`src/rtl/hilo_ctrl.sv`:
```
// hilo_ctrl: HI/LO register sequencer for the multi-cycle divider
// and multiplier, plus the mthi/mtlo direct-write path.
module hilo_ctrl #(
  parameter int CNT_WIDTH        = 16,
  parameter bit DIV0_WRITES_HILO = 1'b0
) (
  input  logic                 clock,
  input  logic                 reset,
  input  logic                 start_div,
  input  logic                 start_mult,
  input  logic                 mthi,
  input  logic                 mtlo,
  input  logic [31:0]          wr_data,
  output logic                 div_ctrl,
  input  logic                 div_done,
  input  logic                 div0,
  input  logic [31:0]          div_hi,
  input  logic [31:0]          div_lo,
  output logic                 mult_ctrl,
  input  logic                 mult_done,
  input  logic [31:0]          mult_hi,
  input  logic [31:0]          mult_lo,
  output logic [31:0]          hi,
  output logic [31:0]          lo,
  output logic                 busy,
  output logic                 op_done,
  output logic                 div0_exc,
  output logic                 start_conflict,
  output logic [CNT_WIDTH-1:0] busy_cycles
);

  localparam logic [1:0] IDLE     = 2'd0;
  localparam logic [1:0] DIV_RUN  = 2'd1;
  localparam logic [1:0] MULT_RUN = 2'd2;
  localparam logic [1:0] CAPTURE  = 2'd3;

  localparam logic [CNT_WIDTH-1:0] CNT_ONE =
    {{(CNT_WIDTH-1){1'b0}}, 1'b1};

  logic [1:0]  state;
  logic [1:0]  state_n;
  logic        first;
  logic [31:0] hold_hi;
  logic [31:0] hold_lo;
  logic        hold_div0;
  logic        div_cap;
  logic        mult_cap;
  logic        launch;
  logic        hilo_wr;

  // done is only trusted from the second RUN cycle on (stale-done guard)
  assign div_cap  = (state == DIV_RUN) && !first && div_done;
  assign mult_cap = (state == MULT_RUN) && !first && mult_done;
  assign launch   = (state == IDLE) && (start_div || start_mult);
  assign hilo_wr  = (state == CAPTURE) &&
                    (!hold_div0 || DIV0_WRITES_HILO);

  // next-state selection; divide wins a simultaneous request
  always_comb begin
    state_n = state;
    unique case (state)
      IDLE: begin
        if (start_div)
          state_n = DIV_RUN;
        else if (start_mult)
          state_n = MULT_RUN;
      end
      DIV_RUN: begin
        if (div_cap)
          state_n = CAPTURE;
      end
      MULT_RUN: begin
        if (mult_cap)
          state_n = CAPTURE;
      end
      CAPTURE: state_n = IDLE;
      default: state_n = IDLE;
    endcase
  end

  // state, first-cycle flag and registered control/pulse outputs
  always_ff @(posedge clock) begin
    if (reset) begin
      state          <= IDLE;
      first          <= 1'b0;
      div_ctrl       <= 1'b0;
      mult_ctrl      <= 1'b0;
      busy           <= 1'b0;
      op_done        <= 1'b0;
      div0_exc       <= 1'b0;
      start_conflict <= 1'b0;
    end else begin
      state          <= state_n;
      first          <= launch;
      div_ctrl       <= (state_n == DIV_RUN);
      mult_ctrl      <= (state_n == MULT_RUN);
      busy           <= (state_n != IDLE);
      op_done        <= div_cap || mult_cap;
      div0_exc       <= div_cap && div0;
      start_conflict <= (state == IDLE) &&
                        start_div && start_mult;
    end
  end

  // holding registers latch the unit result on its done
  always_ff @(posedge clock) begin
    if (reset) begin
      hold_hi   <= 32'h0;
      hold_lo   <= 32'h0;
      hold_div0 <= 1'b0;
    end else if (div_cap) begin
      hold_hi   <= div_hi;
      hold_lo   <= div_lo;
      hold_div0 <= div0;
    end else if (mult_cap) begin
      hold_hi   <= mult_hi;
      hold_lo   <= mult_lo;
      hold_div0 <= 1'b0;
    end
  end

  // architectural HI/LO: result commit in CAPTURE, mthi/mtlo in IDLE
  always_ff @(posedge clock) begin
    if (reset) begin
      hi <= 32'h0;
      lo <= 32'h0;
    end else if (hilo_wr) begin
      hi <= hold_hi;
      lo <= hold_lo;
    end else if (state == IDLE) begin
      if (mthi)
        hi <= wr_data;
      if (mtlo)
        lo <= wr_data;
    end
  end

  // busy-cycle counter: cleared at launch, saturating, held in IDLE
  always_ff @(posedge clock) begin
    if (reset)
      busy_cycles <= '0;
    else if (launch)
      busy_cycles <= '0;
    else if (state != IDLE && busy_cycles != '1)
      busy_cycles <= busy_cycles + CNT_ONE;
  end

endmodule

```
`config.mk`:
```
export PLATFORM = ihp-sg13g2
export DESIGN_NAME = hilo_ctrl
export DESIGN_NICKNAME = d
export VERILOG_FILES = /design/src/rtl/hilo_ctrl.sv
export SDC_FILE = /design/constraint.sdc
export NUM_CORES = 1
export LEC_CHECK = 0
export BUFFER_PORTS_ARGS = -buffer_cell sg13g2_buf_2
export CORE_ASPECT_RATIO = 1.1
export CORE_MARGIN = 20
export CORE_UTILIZATION = 35
export DETAILED_ROUTE_END_ITERATION = 7
export GPL_ROUTABILITY_DRIVEN = 0
export HOLD_SLACK_MARGIN = 0.12
export SLEW_MARGIN = 20
export SYNTH_ARGS = -nofsm -noshare
export SYNTH_HDL_FRONTEND = slang
export SYNTH_SLANG_ARGS = --single-unit
```
`constraint.sdc`:
```
create_clock -name clock -period 1.2 [get_ports clock]
set_input_delay 0.06 -clock clock [delete_from_list [all_inputs] [get_ports clock]]
set_output_delay 0.06 -clock clock [all_outputs]
set_load 0.005 [all_outputs]
```
`ihp-sg13g2_excerpts/config.mk`:
```
# Some lines of ihp-sg13g2/config.mk
# The design's config.mk overrides what is set with ?=.
export DONT_USE_CELLS += \
sg13g2_lgcp_1 \
sg13g2_sighold \
sg13g2_slgcp_1 \
sg13g2_dfrbp_2
export MIN_ROUTING_LAYER    ?= Metal2
export MAX_ROUTING_LAYER    ?= Metal5
```
`ihp-sg13g2_excerpts/tech.lef`:
```
# Some lines of ihp-sg13g2/lef/sg13g2_tech.lef
LAYER Metal2
  TYPE ROUTING ;
  DIRECTION VERTICAL ;
  PITCH 0.48 ;
  WIDTH 0.20 ;
END Metal2
LAYER Metal3
  TYPE ROUTING ;
  DIRECTION HORIZONTAL ;
  PITCH 0.42 ;
  WIDTH 0.20 ;
END Metal3
LAYER Metal4
  TYPE ROUTING ;
  DIRECTION VERTICAL ;
  PITCH 0.48 ;
  WIDTH 0.20 ;
END Metal4
LAYER Metal5
  TYPE ROUTING ;
  DIRECTION HORIZONTAL ;
  PITCH 0.42 ;
  WIDTH 0.20 ;
END Metal5
# Some lines of ihp-sg13g2/lef/sg13g2_stdcell.lef
SITE CoreSite
  CLASS CORE ;
  SIZE 0.48 BY 3.78 ;
END CoreSite
```
`ihp-sg13g2_excerpts/setRC.tcl`:
```
# Some lines of ihp-sg13g2/setRC.tcl
# Resistance in kohm and capacitance in pF, per um of wire. Final timing uses extracted values instead.
set_layer_rc -layer Metal2 -resistance 2.53519E-03 -capacitance 1.69121E-04
set_layer_rc -layer Metal3 -resistance 1.54329E-03 -capacitance 1.82832E-04
set_layer_rc -layer Metal4 -resistance 6.31424E-04 -capacitance 1.66454E-04
set_layer_rc -layer Metal5 -resistance 6.84051E-04 -capacitance 8.57431E-05
set_wire_rc -signal -resistance 2.07259E-03 -capacitance 1.73072E-04
set_wire_rc -clock -resistance 2.48603E-03 -capacitance 1.44812E-04
```
`ihp-sg13g2_excerpts/cells.lib`:
```
/* Excerpt of the cell library that the flow read, with its values unchanged. Cells: for some kinds
   of gate, the type with the most instances after synthesis of the first run. It also covers part
   of the worst setup path after layout of the first run. Delay tables are given for some arcs of
   that path, cut to the rows and columns near its slews and loads. Where several tables fit an
   arc's edges, the slowest sets its delay; tables that set no delay on this path are left out.
   Further tables are examples, with their first few index points only. Everything else is left out.
   */
/* ihp-sg13g2/lib/sg13g2_stdcell_typ_1p20V_25C.lib */
library (sg13g2_stdcell_typ_1p20V_25C) {
  delay_model : table_lookup;
  capacitive_load_unit (1,pf);
  leakage_power_unit : "1pW";
  time_unit : "1ns";
  voltage_unit : "1V";
  nom_temperature : 25;
  nom_voltage : 1.2;
  operating_conditions (sg13g2_stdcell_typ_1p20V_25C) {
    process : 1;
    temperature : 25;
    voltage : 1.2;
  }
  lu_table_template (TIMING_DELAY_7x7ds1) {
    variable_1 : input_net_transition;
    variable_2 : total_output_net_capacitance;
  }
  power_lut_template (passive_POWER_7x1ds1) {
    variable_1 : input_transition_time;
  }
  cell (sg13g2_a21o_1) {
    area : 12.7008;
    pin (X) {
      direction : "output";
      function : "((A1*A2)+B1)";
      max_capacitance : 0.3;
      timing () {
        related_pin : "A1";
        timing_sense : positive_unate;
        timing_type : combinational;
        when : "!B1";
        cell_fall (TIMING_DELAY_7x7ds1) {
          index_1 ("0.0966, 0.174");
          index_2 ("0.001, 0.0234");
          values ( \
            "0.121914, 0.18623", \
            "0.142003, 0.208081" \
          );
        }
      }
    }
    pin (A1) {
      direction : "input";
      capacitance : 0.00271758;
      rise_capacitance : 0.00270998;
      fall_capacitance : 0.00272519;
    }
    pin (A2) {
      direction : "input";
      capacitance : 0.00280734;
      rise_capacitance : 0.00285139;
      fall_capacitance : 0.00276328;
    }
    pin (B1) {
      direction : "input";
      capacitance : 0.00263163;
      rise_capacitance : 0.00269596;
      fall_capacitance : 0.00256731;
    }
  }
  cell (sg13g2_a21oi_1) {
    area : 9.072;
    cell_leakage_power : 114.477;
    pin (Y) {
      direction : "output";
      function : "!((A1*A2)+B1)";
      max_capacitance : 0.3;
    }
    pin (A1) {
      direction : "input";
      capacitance : 0.00301392;
      rise_capacitance : 0.00298592;
      fall_capacitance : 0.00304192;
    }
    pin (A2) {
      direction : "input";
      capacitance : 0.00304949;
      rise_capacitance : 0.00309582;
      fall_capacitance : 0.00300316;
    }
    pin (B1) {
      direction : "input";
      capacitance : 0.00287829;
      rise_capacitance : 0.0029488;
      fall_capacitance : 0.00280779;
    }
  }
  cell (sg13g2_buf_4) {
    area : 14.5152;
    pin (X) {
      direction : "output";
      function : "A";
      max_capacitance : 1.2;
      timing () {
        related_pin : "A";
        timing_sense : positive_unate;
        timing_type : combinational;
        cell_fall (TIMING_DELAY_7x7ds1) {
          index_1 ("0.0186, 0.0966, 0.174");
          index_2 ("0.001, 0.0936, 0.156");
          values ( \
            "0.0624446, 0.126646, 0.162059", \
            "0.0998451, 0.165055, 0.200625", \
            "0.124525, 0.191821, 0.227359" \
          );
        }
      }
    }
    pin (A) {
      direction : "input";
      capacitance : 0.00370215;
      rise_capacitance : 0.0038592;
      fall_capacitance : 0.00354511;
    }
  }
  cell (sg13g2_dfrbpq_1) {
    area : 48.9888;
    cell_leakage_power : 510.516;
    pin (Q) {
      direction : "output";
      function : "IQ";
      max_capacitance : 0.3;
    }
    pin (CLK) {
      direction : "input";
      capacitance : 0.00276968;
      rise_capacitance : 0.00296935;
      fall_capacitance : 0.00253673;
      internal_power () {
        rise_power (passive_POWER_7x1ds1) {
          index_1 ("0.0186, 0.0966");
          values ( \
            "0.0110468, 0.0106605" \
          );
        }
      }
    }
    pin (D) {
      direction : "input";
      capacitance : 0.00141962;
      rise_capacitance : 0.00140953;
      fall_capacitance : 0.00142972;
    }
    pin (RESET_B) {
      direction : "input";
      capacitance : 0.00508666;
      rise_capacitance : 0.00509659;
      fall_capacitance : 0.00507838;
    }
    ff (IQ,IQN) {
      clear : "RESET_B'";
      clocked_on : "CLK";
      next_state : "D";
    }
  }
  cell (sg13g2_dfrbpq_2) {
    area : 50.8032;
    pin (Q) {
      direction : "output";
      function : "IQ";
      max_capacitance : 0.6;
      timing () {
        related_pin : "CLK";
        timing_sense : non_unate;
        timing_type : rising_edge;
        cell_fall (TIMING_DELAY_7x7ds1) {
          index_1 ("0.0186, 0.0966");
          index_2 ("0.001, 0.0468");
          values ( \
            "0.166796, 0.229169", \
            "0.204373, 0.266674" \
          );
        }
      }
    }
    pin (CLK) {
      direction : "input";
      capacitance : 0.00277906;
      rise_capacitance : 0.00297907;
      fall_capacitance : 0.00254571;
    }
    pin (D) {
      direction : "input";
      capacitance : 0.00142328;
      rise_capacitance : 0.00141333;
      fall_capacitance : 0.00143324;
    }
    pin (RESET_B) {
      direction : "input";
      capacitance : 0.00513072;
      rise_capacitance : 0.00514108;
      fall_capacitance : 0.00512209;
    }
    ff (IQ,IQN) {
      clear : "RESET_B'";
      clocked_on : "CLK";
      next_state : "D";
    }
  }
  cell (sg13g2_inv_1) {
    area : 5.4432;
    cell_leakage_power : 63.0032;
    pin (Y) {
      direction : "output";
      function : "!(A)";
      max_capacitance : 0.3;
    }
    pin (A) {
      direction : "input";
      capacitance : 0.00286745;
      rise_capacitance : 0.0029192;
      fall_capacitance : 0.00281571;
    }
  }
  cell (sg13g2_nand2_1) {
    area : 7.2576;
    cell_leakage_power : 81.2456;
    pin (Y) {
      direction : "output";
      function : "!(A*B)";
      max_capacitance : 0.3;
    }
    pin (A) {
      direction : "input";
      capacitance : 0.00288593;
      rise_capacitance : 0.00292764;
      fall_capacitance : 0.00284422;
    }
    pin (B) {
      direction : "input";
      capacitance : 0.00297812;
      rise_capacitance : 0.00309603;
      fall_capacitance : 0.0028602;
    }
  }
  cell (sg13g2_nand3b_1) {
    area : 12.7008;
    pin (Y) {
      direction : "output";
      function : "!(!A_N*B*C)";
      max_capacitance : 0.3;
      timing () {
        related_pin : "A_N";
        timing_sense : positive_unate;
        timing_type : combinational;
        cell_fall (TIMING_DELAY_7x7ds1) {
          index_1 ("0.0186, 0.0966");
          index_2 ("0.001, 0.0234, 0.039");
          values ( \
            "0.0761481, 0.214057, 0.307378", \
            "0.107709, 0.245637, 0.339225" \
          );
        }
      }
    }
    pin (A_N) {
      direction : "input";
      capacitance : 0.00222256;
      rise_capacitance : 0.00225252;
      fall_capacitance : 0.00219259;
    }
    pin (B) {
      direction : "input";
      capacitance : 0.00297309;
      rise_capacitance : 0.00307879;
      fall_capacitance : 0.00286738;
    }
    pin (C) {
      direction : "input";
      capacitance : 0.00298984;
      rise_capacitance : 0.00311115;
      fall_capacitance : 0.00286853;
    }
  }
  cell (sg13g2_nor3_1) {
    area : 9.072;
    cell_leakage_power : 95.0841;
    pin (Y) {
      direction : "output";
      function : "!(A+B+C)";
      max_capacitance : 0.3;
      timing () {
        related_pin : "A";
        timing_sense : negative_unate;
        timing_type : combinational;
        cell_rise (TIMING_DELAY_7x7ds1) {
          index_1 ("0.0186, 0.0966");
          index_2 ("0.001, 0.0234, 0.039");
          values ( \
            "0.0767666, 0.275602, 0.412142", \
            "0.10234, 0.302984, 0.439952" \
          );
        }
      }
    }
    pin (A) {
      direction : "input";
      capacitance : 0.00301098;
      rise_capacitance : 0.00297013;
      fall_capacitance : 0.00305182;
    }
    pin (B) {
      direction : "input";
      capacitance : 0.00302226;
      rise_capacitance : 0.00301265;
      fall_capacitance : 0.00303188;
    }
    pin (C) {
      direction : "input";
      capacitance : 0.00289876;
      rise_capacitance : 0.00297618;
      fall_capacitance : 0.00282134;
    }
  }
}
```
## The excerpt's cells in the synthesized netlist of the first run

Instances and area:

| cell | count | total area (µm²) |
|---|---|---|
| dfrbpq_1 | 154 | 7544.3 |
| a21oi_1 | 138 | 1251.9 |
| nor3_1 | 137 | 1242.9 |
| inv_1 | 72 | 391.9 |
| nand2_1 | 68 | 493.5 |
| buf_4 | 16 | 232.2 |
| nand3b_1 | 4 | 50.8 |
| a21o_1 | 3 | 38.1 |
| types not in the excerpt (23) | 352 | 3679.0 |
| all cells | 944 | 14924.6 |

## Slew, load and delay along the final worst setup path of the first run

Loads are pin plus wire capacitance. Wire resistance can move a delay away from a plain table lookup.

| launch | value |
|---|---|
| kind | register -> register |
| launch clock arrival | 0.3689 ns |

Arcs:

| cell | pins | transitions | wire delay to the input (ns) | input transition (ns) | fanout | load capacitance (pF) | arc delay (ns) |
|---|---|---|---|---|---|---|---|
| dfrbpq_2 | CLK->Q | rise->fall | 0.0000 | 0.0266 | 7 | 0.0290 | 0.2086 |
| nand3b_1 | A_N->Y | fall->fall | 0.0002 | 0.0569 | 2 | 0.0102 | 0.1482 |
| a21o_1 | A1->X | fall->fall | 0.0001 | 0.1106 | 2 | 0.0135 | 0.1616 |
| buf_4 | A->X | fall->fall | 0.0001 | 0.0578 | 8 | 0.0510 | 0.1154 |
| buf_4 | A->X | fall->fall | 0.0006 | 0.0531 | 8 | 0.0624 | 0.1207 |
| nor3_1 | A->Y | fall->rise | 0.0006 | 0.0622 | 1 | 0.0127 | 0.1950 |
| nor3_1 | C->Y | rise->fall | 0.0003 | 0.1916 | 1 | 0.0019 | 0.0654 |

| end of the path | value |
|---|---|
| arrival time | 1.3856 ns |
| required time | 1.4450 ns |
| path slack | 0.0593 ns |

==> results summary, run 1 <==
The number of cells produced by synthesis came out at 944. In this run the cell area of the synthesized design comes to 14900 um2. The maximum fanout count along the critical path is 8. The end point of the critical path is hold_lo[20]. Once layout is complete, the utilization of the core stands at 0.566. The yosys synthesis warning count came out at 1. The wire length of the first global-routing pass came out at 66800 um. Measured against its own limit, the worst slew margin works out to 0.922. The first-pass detailed-route iteration total is 5. The fill cell total of the finished layout is 2219. The transition time of the tightest slew-check pin came out at 195 ps.

The core region is 41600 um2. The sequential area share after synthesis is 0.505. The time the final worst path needs with I/O delays and setup is 1140 ps.

The max-fanout violation count came out at 1. The total power density per cell area is 660 nW/um2. In this run the worst hold path is classified as primary input to flop. The via total after detailed routing came out at 9050. The number of antenna violations at the first check in global routing is 0. The clock slew seen by the registers of the worst setup and hold paths is 30 ps. In this run the cell area measured after placement is 19000 um2. After the first detailed-routing iteration, the DRC count stood at 591. For this run, design rule violations remaining after detail routing come to 0. The number of global-route vias before repair is 9160. In the finished design, the share of the clock period the worst path needs comes to 0.951. The mean post-synth cell area came out at 15.8 um2.

For this run, the top clock speed supported by timing is 877 MHz. The total count of max-transition violations in the final report came to 0. The post-route antenna net violation count is 0. The leading register cell type out of synthesis is sg13g2_dfrbpq_1. The overall overflow remaining after global route is 0. The wire length per cell came out at 27.1 um. The all-layer global routing usage came out at 0.0968. Summed over all cells, the static leakage comes to 1320 nW. The startpoint type of the worst setup path is a flop. The final cell area excluding filler cells came out at 23500 um2.

The run finished, with violations left. The register-to-register setup slack is 60 ps. The worst voltage drop across the vdd grid is 14.1 mV.

Compared with the post-synthesis result, the final layout area differs by 57.5%. The number of cells on the worst reg-to-reg path is 6. The source of the worst register-to-register timing path is state[0].

The number of nets in the layout came out at 1822. The number of I/O port buffers came out at 254. The multi-input combinational cells in the finished layout cover a total of 6070 um2. The floorplan step set the die height to 257 um. The flop and latch count out of synthesis came out at 154.

The number of distinct library cells after synthesis is 31. By startpoint and endpoint, the worst setup path is classified as flop to flop. The endpoint identified for the worst register-to-register timing path is hold_lo[20]. The setup TNS after final layout came out at 0 ps.

The cell at the root of the clock tree is sg13g2_buf_8. TritonCTS built the clock tree. The estimated wirelength of the detail-placed design is 32800 um. For this floorplan the total number of well-tap instances is 0. The antenna diode instance count came out at 0.

The latest clock arrival within the worst-skew pair came out at 370 ps. 255 I/O pins were placed. The die extent in x is 237 um. The initial core utilization is 0.359. The share of final-layout standard cells stronger than drive strength 1 is 0.243. The largest buffer count on any clock path came out at 3.

Data on the critical path is required at its endpoint by 1440 ps. The count of endpoints failing setup in the final report came out at 0. The area used by sequential logic in the layout came out at 7550 um2. The number of hold-slack violations in the final timing report is 0.

The number of H-tree levels is 5. For this design, the sink count on the clock tree is 154. The die area is 60800 um2.

Dividing the detail-routed via count by the number of cells gives 5.46. The arrival time at the worst endpoint came out at 1390 ps. The sum of routed wire length over all layers came out at 44900 um. The maximum number of pins on one net before global-route repair is 17. The max-cap violation count is 0.

The clock arrives with 7.72 ps of skew. The number of buffers added by the clock tree synthesis step came out at 49. STA classifies the critical path endpoint as a flop.

The final reports fail on fanout limit. The start point of the critical path is state[0]. Row generation in the floorplan step produced 56 rows.
cell usage after synthesis, types with 2 or more instances:
cell / number / area share
sg13g2_buf_2: 47 / 0.029
sg13g2_nor2_1: 82 / 0.040
sg13g2_nor3_2: 3 / 0.0033
sg13g2_nor4_2: 3 / 0.0044
sg13g2_nand3_1: 5 / 0.0030
sg13g2_buf_8: 7 / 0.011
sg13g2_or2_1: 4 / 0.0024
sg13g2_nand2_1: 68 / 0.033
sg13g2_and3_1: 65 / 0.055
sg13g2_buf_4: 16 / 0.016
sg13g2_a21oi_1: 138 / 0.084
sg13g2_a21o_1: 3 / 0.0026
sg13g2_inv_1: 72 / 0.026
sg13g2_and2_1: 14 / 0.0085
sg13g2_a21oi_2: 2 / 0.0019
sg13g2_nand4_1: 5 / 0.0036
sg13g2_nand3b_1: 4 / 0.0034
sg13g2_nor2b_1: 4 / 0.0024
sg13g2_a221oi_1: 3 / 0.0029
sg13g2_a22oi_1: 65 / 0.047
sg13g2_mux2_1: 11 / 0.013
sg13g2_nor3_1: 137 / 0.083
sg13g2_and4_1: 3 / 0.0029
sg13g2_buf_1: 22 / 0.011
sg13g2_nand2b_1: 2 / 0.0012
sg13g2_dfrbpq_1: 154 / 0.51
metrics by stage:
step	power, mW	setup WS [ps]	hold WS, ps	instances
floorplan	8.56	106	144	1097
global placement	9.36	27.9	244	1428
detailed placement	9.39	-18.0	237	1428
CTS	15.5	-0.365	234	1654
global route	16.1	-20.2	259	1657
finish	15.5	59.3	269	1657
worst min path at each step:
| stage | end | cells after the start | start |
|---|---|---|---|
| global route | div0_exc | 4 | div0 |
| detailed placement | div0_exc | 3 | div0 |
| floorplan | start_conflict | 2 | start_div |
| CTS | div0_exc | 4 | div0 |
| finish | div0_exc | 4 | div0 |
| global placement | div0_exc | 3 | div0 |
where the power goes:
| part | switching (mW) | internal (mW) |
|---|---|---|
| logic | 1.05 | 1.10 |
| registers | 0.139 | 7.47 |
| clock network | 1.79 | 3.96 |
| total | 2.98 | 12.5 |
registers in the layout, summed over array words and instances (netlist names):
signal and cells:
state 2, busy 1, busy_cycles 16, hi 32, start_conflict 1, lo 32, hold_hi 32, op_done 1
hold_div0 1, hold_lo 32, mult_ctrl 1, first 1, div_ctrl 1, div0_exc 1
cell type report:
cell class,instances,share of cell area
sequential,154,0.321
timing repair buffer,597,0.291
clock buffer,49,0.0640
multi-input combinational,625,0.258
clock inverter,6,0.00139
tie,154,0.0475
inverter,72,0.0167
placed cells by master, fill, tap and decap left out, types with 2 or more instances in the layout:
master,count
sg13g2_nand2_1,68
sg13g2_buf_8,54
sg13g2_nand2b_1,2
sg13g2_inv_1,78
sg13g2_nor3_1,129
sg13g2_a21oi_2,3
sg13g2_nor2_1,81
sg13g2_and4_1,3
sg13g2_nor4_2,3
sg13g2_dfrbpq_2,2
sg13g2_dfrbpq_1,152
sg13g2_buf_2,295
sg13g2_nand4_1,5
sg13g2_a21o_1,3
sg13g2_nor3_2,11
sg13g2_mux2_1,11
sg13g2_tiehi,154
sg13g2_dlygate4sd3_1,170
sg13g2_buf_1,98
sg13g2_nor2b_1,4
sg13g2_nand3b_1,4
sg13g2_buf_16,16
sg13g2_a22oi_1,65
sg13g2_and3_1,65
sg13g2_buf_4,13
sg13g2_nor2_2,2
sg13g2_or2_1,4
sg13g2_a21oi_1,137
sg13g2_and2_2,2
sg13g2_and2_1,12
sg13g2_nand3_1,5
sg13g2_a221oi_1,3
logic make-up (layout without fill, tap and decap cells):
group | count (synthesis) | after routing | synth area share
buf+inv | 164 | 724 | 0.0922
simple gates | 402 | 402 | 0.249
compound gates | 212 | 212 | 0.139
mux | 11 | 11 | 0.0134
flops | 154 | 154 | 0.505
other cells | 1 | 154 | 0.000486
repair_timing:
action / 4_1_cts / 5_1_grt
endpoints found under the hold margin: 141 / 0
setup endpoints to repair: 33 / 138
gates resized for setup: 3 / 26
hold buffers: 171 / 0
setup buffers: 0 / 4
pin swaps: 1 / 4
per-layer routing:
layer / GRT usage / wire length [um]
Metal2: 0.249 / 23900
Metal4: 0.00692 / 2360
Metal3: 0.143 / 18600
Metal5: 0 / 0
critical path: stages (launching register included):
cell and delay [ps]:
sg13g2_dfrbpq_2 210, sg13g2_nand3b_1 150, sg13g2_a21o_1 160, sg13g2_buf_4 120, sg13g2_buf_4 120, sg13g2_nor3_1 200, sg13g2_nor3_1 70
(Power assumes the default switching activity.)
==> inputs of run 2 (changes only) <==
--- a/config.mk
+++ b/config.mk
@@ -7,11 +7,12 @@
 export LEC_CHECK = 0
 export BUFFER_PORTS_ARGS = -buffer_cell sg13g2_buf_2
 export CORE_ASPECT_RATIO = 1.1
-export CORE_MARGIN = 20
+export CORE_MARGIN = 17
 export CORE_UTILIZATION = 35
 export DETAILED_ROUTE_END_ITERATION = 7
 export GPL_ROUTABILITY_DRIVEN = 0
 export HOLD_SLACK_MARGIN = 0.12
+export PLACE_DENSITY = 0.56
 export SLEW_MARGIN = 20
 export SYNTH_ARGS = -nofsm -noshare
 export SYNTH_HDL_FRONTEND = slang
==> results summary, run 2 (same netlist as run 1, synthesis figures left out) <==
TritonCTS built the clock tree. Of the total power, combinational logic draws 0.140. Of the available clock period, the critical path in the final layout requires 0.960. The number of buffers added by the clock tree synthesis step is 49. The number of top-level design ports is 255. The core area is 41600 um2. The estimated wirelength of the detail-placed design came out at 32300 um. The wire length per cell came out at 26.1 um. In this run the static leakage power is 1310 nW. The via total after detailed routing is 8806. The die is 231 um wide. The transition time of the tightest slew-check pin came out at 194 ps.

No sink is reached through more buffers than the 3 on the longest clock path. The area used by multi-input combinational logic is 6040 um2. The post-route antenna net violation count came out at 0. The worst pin sits at a relative slew slack of 0.923. Clock latency on the worst-skew pair, taken at its later pin, is 370 ps. The count of endpoints failing setup in the final report came out at 0. The first-pass detailed-route iteration total came out at 5. The worst setup path is launched from a primary input. The clock slew seen by the registers of the worst setup and hold paths came out at 30 ps. The number of I/O port buffers is 254. The overall overflow remaining after global route came out at 0. In this design, the stage delay of the slowest critical-path cell is 380 ps. The initial core utilization is 0.359. The number of nets in the layout came out at 1812. The sequential power share came out at 0.489.

The number of H-tree levels came out at 5. The finished layout holds 1647 standard cells, fillers aside. The initial detailed-routing violation count came out at 437. Data on the critical path is required at its endpoint by 1450 ps. The final cell area excluding filler cells is 23600 um2.

The leading cell type in the layout, fill and taps excluded is sg13g2_buf_2. Broken down by cell family, the worst path's largest delay share belongs to buffers and inverters. The final setup skew is 5.52 ps. The time the final worst path needs with I/O delays and setup came out at 1150 ps. The max-cap violation count is 0. The worst setup path is captured at a flop. The setup TNS after final layout is 0 ps. The tightest hold path in the finished design has a slack of 130 ps. The total count of max-transition violations in the final report was 0. 0 antenna diodes ended up in the layout. The area used by sequential logic in the layout is 7550 um2. The class of the most critical setup path is primary input to flop. The post-route total power is 15.5 mW. The total internal power came out at 12.6 mW. The run finished, with violations left. In the layout the commonest cells are sg13g2_buf_2 (288), sg13g2_dlygate4sd3_1 (169), sg13g2_tiehi (154).

The number of global-route vias before repair came out at 9340. The final reports fail on fanout limit. The number of core rows is 56.

The clock network fraction of design power came out at 0.371. The maximum frequency from static timing analysis came out at 868 MHz. The number of hold-slack violations in the final timing report is 0.

The largest individual stage delay along the critical path comes from the cell sg13g2_dlygate4sd3_1. The fill cell total of the finished layout is 2275. The TritonCTS sink count came out at 154. In this run the cell area measured after placement is 19100 um2. In the routed layout, each cell is associated on average with a via count of 5.35. The arrival time at the worst endpoint came out at 1400 ps.

Traced cell by cell, the critical path runs through dlygate4sd3_1 -> buf_2 -> nand2_1 -> dlygate4sd3_1 -> nor3_1 -> dlygate4sd3_1. The count of buffering cells on the critical path with inverters included came out at 4. The die area is 57900 um2. The flow inserted 0 tap cells.

The first global-routing pass estimated 64500 um of wire. The maximum number of pins on one net before global-route repair came out at 17. The area overhead of the layout relative to synthesis came out at 57.8%. The final routed DRC violation total is 0. The count of placed standard cells including taps came out at 1420. The min-delay analysis places its worst path in the category primary input to flop.

In this run the worst path has a maximum fanout of 4. The max-fanout violation count is 1. Of the cells placed in the final design, the portion with a size suffix greater than 1 is 0.242. The switching power summed over all nets came out at 2.97 mW. The switching part of the total came out at 0.191.

The die is 251 um tall. In this design, the critical path's most frequently occurring cell is sg13g2_dlygate4sd3_1. CTS placed an instance of sg13g2_buf_8 at the clock tree root. The all-layer global routing usage came out at 0.0977. The number of antenna violations at the first check in global routing came out at 0. The worst voltage drop across the vdd grid came out at 18.9 mV. The sum of routed wire length over all layers is 42900 um.

In this run the power density over the cells is 660 nW/um2.
-- run 2: cell count changes in the layout (fill, tap and decap cells not counted), moves of 4 or more --
cell | before | now
sg13g2_buf_8 | 54 | 64
sg13g2_buf_1 | 98 | 89
sg13g2_buf_2 | 295 | 288
sg13g2_buf_4 | 13 | 9
sg13g2_nor3_1 | 129 | 133
sg13g2_nor3_2 | 11 | 7
-- run 2: cell type report --
class / instances / area share
repair buffers: 587 / 0.294
clock inverters: 6 / 0.00139
tie cells: 154 / 0.0474
clock buffers: 49 / 0.0638
flip-flops and latches: 154 / 0.320
inverters: 72 / 0.0166
multi-input cells: 625 / 0.256
-- run 2: worst reg2reg max path, delay by kind of cell, from the launching register on --
family        cells  stage delay (ps)
simple gates      3              480
flops             1              220
mux               1              190
buf+inv           1              130
-- run 2: timing repair --
action,in CTS,in global routing
hold buffers,169,0
pin swaps,1,1
hold endpoints to repair,138,0
resized for setup,3,20
setup buffers,2,1
gates cloned,0,0
setup endpoints to repair,19,111
-- run 2: per-stage QoR --
stage | setup WS (ps) | utilization
after floorplan | 106 | -
after global placement | -5.88 | 0.461
after detailed placement | -27.8 | 0.461
after CTS | 1.62 | 0.565
after global routing | -0.320 | 0.567
final | 48.5 | 0.567
-- run 2: worst paths after layout --
| kind | from | endpoint | slack [ps] | cells after the start |
|---|---|---|---|---|
| setup reg to reg | busy_cycles[2] | busy_cycles[9] | 70 | 5 |
| hold reg to reg | hi[0] | hi[0] | 300 | 2 |
| setup / recovery | start_mult | start_conflict | 50 | 6 |
| hold / removal | div_done | div0_exc | 130 | 5 |
-- run 2: metal layers --
metal	routed length, um	global-route usage	part of all wire	up-vias
Metal2	22300	0.243	0.52	3970
Metal3	18900	0.154	0.44	203
Metal5	0	0	0	-
Metal1	-	-	-	4633
Metal4	1660	0.00445	0.039	0
-- run 2: power by group through the flow --
stage	clock network [mW]	registers, mW	logic [mW]
final	5.77	7.61	2.17
after global routing	6.10	7.63	2.39
after detailed placement	0	7.67	1.79
after CTS	5.84	7.61	2.15
after global placement	0	7.66	1.78
after floorplan	0	7.62	0.943
==> inputs of run 3 (changes only) <==
--- a/config.mk
+++ b/config.mk
@@ -5,14 +5,14 @@
 export SDC_FILE = /design/constraint.sdc
 export NUM_CORES = 1
 export LEC_CHECK = 0
-export BUFFER_PORTS_ARGS = -buffer_cell sg13g2_buf_2
 export CORE_ASPECT_RATIO = 1.1
 export CORE_MARGIN = 17
 export CORE_UTILIZATION = 35
 export DETAILED_ROUTE_END_ITERATION = 7
+export DONT_BUFFER_PORTS = 1
 export GPL_ROUTABILITY_DRIVEN = 0
 export HOLD_SLACK_MARGIN = 0.12
-export PLACE_DENSITY = 0.56
+export PLACE_DENSITY = 0.49
 export SLEW_MARGIN = 20
 export SYNTH_ARGS = -nofsm -noshare
 export SYNTH_HDL_FRONTEND = slang
==> results summary, run 3 (same netlist as run 1, synthesis figures left out) <==
The number of buffers added by the clock tree synthesis step is 49. Leaving out fill and tap cells, the most frequent cell in the layout is sg13g2_tiehi. The number of cells traversed by the worst register-to-register path came out at 7. The headroom to the max-slew limit came out at 0.910.

In this run the core area contains 56 standard-cell rows. The min-delay analysis places its worst path in the category primary input to flop. The die extent in x came out at 231 um. For this run the aggregate overflow at the end of global routing stands at 0.

The initial detailed-routing violation count is 360. The wire length on Metal2 is 20800 um. The final clock period utilization by the worst path came out at 0.955.

The run finished, with violations left. The tap cell count is 0. The number of global-route vias before repair is 7576. The wire length on Metal3 is 17400 um. At the pin with the least slew margin, the transition time is 226 ps. The sum of routed wire length over all layers is 38900 um. The number of I/O port buffers came out at 0.

The routed design could run at a clock period as short as 1150 ps. In this run the clock root is driven by a sg13g2_buf_8. The setup check on the worst reg-to-reg path leaves a slack of 50 ps.

STA classifies the critical path endpoint as a flop. The first global-routing pass estimated 56200 um of wire. The setup path with the least slack is of type flop to flop. The via total after detailed routing came out at 7427. The core area came out at 41600 um2.

STA classifies the critical path startpoint as a flop. In this run the critical register-to-register path is captured at hold_lo[13]. The die area came out at 57900 um2. The number of hold-slack violations in the final timing report came out at 140. The pre-antenna-repair detailed-routing pass consisted of 4 iterations. The source of the worst register-to-register timing path is state[1]. The utilization of the core after routing came out at 0.477. Counting the fill cells in the layout gives 2474. The path with the worst hold slack has its endpoint at hi[19].

The final hold slack came out at -222 ps. The maximum number of pins on one net before global-route repair is 138. The max-fanout violation count is 1. The share of final-layout standard cells stronger than drive strength 1 is 0.128.

The repair_antennas step left the layout with diodes totalling 0. The placement-stage worst setup slack is -68.6 ps. The number of antenna violations at the first check in global routing is 0.

The area used by sequential logic in the layout came out at 7550 um2. TritonCTS built the clock tree. The leakage power of the design came out at 1470 nW. The multi-input combinational cells in the finished layout cover a total of 6160 um2. The via density per instance is 5.74. The routed length on Metal4 is 735 um.

In the routed design, unresolved DRC markers number 0. In the global route stage, overall resource usage came out at 0.0862. The worst voltage drop across the vdd grid is 16.4 mV. In this run the count of I/O pins placed on the die edge is 255. The latest clock arrival within the worst-skew pair is 370 ps.

The count of endpoints failing setup in the final report is 0. The maximum frequency from static timing analysis came out at 873 MHz. Once detail routing completed, the nets flagged for antenna violations numbered 0. The total count of max-transition violations in the final report came out at 0. In the post-route analysis, the smallest setup slack over all paths is 54.6 ps. The number of nets in the layout came out at 1460.

The max-cap violation count is 0. The floorplan step set the die height to 251 um. The longest clock path from root to sink contains 3 buffers. The critical path data required time is 1440 ps.

The estimated wirelength of the detail-placed design is 29200 um. Setup repair after global routing could not meet its margin everywhere. The final setup skew came out at 6.59 ps. The clock slew seen by the registers of the worst setup and hold paths came out at 30 ps.

The TritonCTS sink count came out at 154. The initial core utilization is 0.359. The start point of the worst min-delay path is reset. The critical path starts at state[1]. The total power density per cell area came out at 760 nW/um2. STA puts the critical path data arrival time at 1380 ps. Relative to the synthesized area, the layout overhead comes to 32.7%. The maximum fanout count along the critical path came out at 8. The number of H-tree levels came out at 5.

The checks that failed: hold timing, fanout limit. The library cells used most frequently in the layout, excluding fill and tap cells, are sg13g2_tiehi (154), sg13g2_dfrbpq_1 (151), sg13g2_a21oi_1 (138). The hold-critical path depth came out at 1. After detailed routing, the average wire length per cell comes to 30.1 um.
==> run 3: cell count changes in the layout (fill, tap and decap cells not counted), sizes merged <==
| cell | delta |
|---|---|
| dlygate4sd3 | -88 |
| buf | -264 |
==> run 3: how the worst max path moves through the flow <==
| stage | end | slack, ps | cells past startpoint |
|---|---|---|---|
| final | hold_lo[13] | 50 | 7 |
| after global routing | hold_hi[11] | -40 | 7 |
| after CTS | hold_hi[19] | 6 | 6 |
| after detailed placement | hold_lo[28] | -70 | 9 |
| after global placement | hold_lo[19] | -40 | 5 |
| after floorplan | busy_cycles[12] | 110 | 6 |
==> run 3: stage by stage <==
step / hold slack [ps] / cell area [um2] / TNS (ps) / power (mW) / instances
2_1_floorplan: 144 / 16000 / 0 / 8.56 / 1097
3_3_place_gp: 157 / 16600 / -125 / 9.02 / 1148
3_5_place_dp: 160 / 16600 / -449 / 9.03 / 1149
4_1_cts: -194 / 19100 / 0 / 15.0 / 1264
5_1_grt: -188 / 19800 / -282 / 15.6 / 1295
6_report: -222 / 19800 / 0 / 15.0 / 1295
==> run 3: final cells by class <==
| type | instances | share of cell area |
|---|---|---|
| Sequential cell | 154 | 0.381 |
| Multi-Input combinational cell | 625 | 0.311 |
| Timing Repair Buffer | 235 | 0.154 |
| Clock buffer | 49 | 0.0760 |
| Tie cell | 154 | 0.0564 |
| Inverter | 72 | 0.0198 |
| Clock inverter | 6 | 0.00165 |
==> run 3: where the power goes <==
| group | total [mW] | switching [mW] | internal (mW) |
|---|---|---|---|
| logic | 1.58 | 0.831 | 0.753 |
| registers | 7.65 | 0.177 | 7.47 |
| clock network | 5.82 | 1.85 | 3.97 |
==> run 3: timing repair <==
action	CTS	global route
endpoints found under the hold margin	143	140
hold buffers	57	24
pin swaps	1	9
setup endpoints to repair	25	120
setup buffers	3	7
resized for setup	7	43
==> run 3: layer usage <==
metal,share of wire,track usage,vias up
Metal1,-,-,3921
Metal2,0.53,0.211,3389
Metal3,0.45,0.142,117
Metal4,0.019,0,0
Metal5,0,0,-
==> run 3: worst max-delay path: stages (launching register included) <==
cell             delay, ps
sg13g2_dfrbpq_2        210
sg13g2_nor2_2          110
sg13g2_buf_1           110
sg13g2_buf_2           120
sg13g2_buf_1           170
sg13g2_and3_1          150
sg13g2_nor3_1           50
sg13g2_nor3_1           80
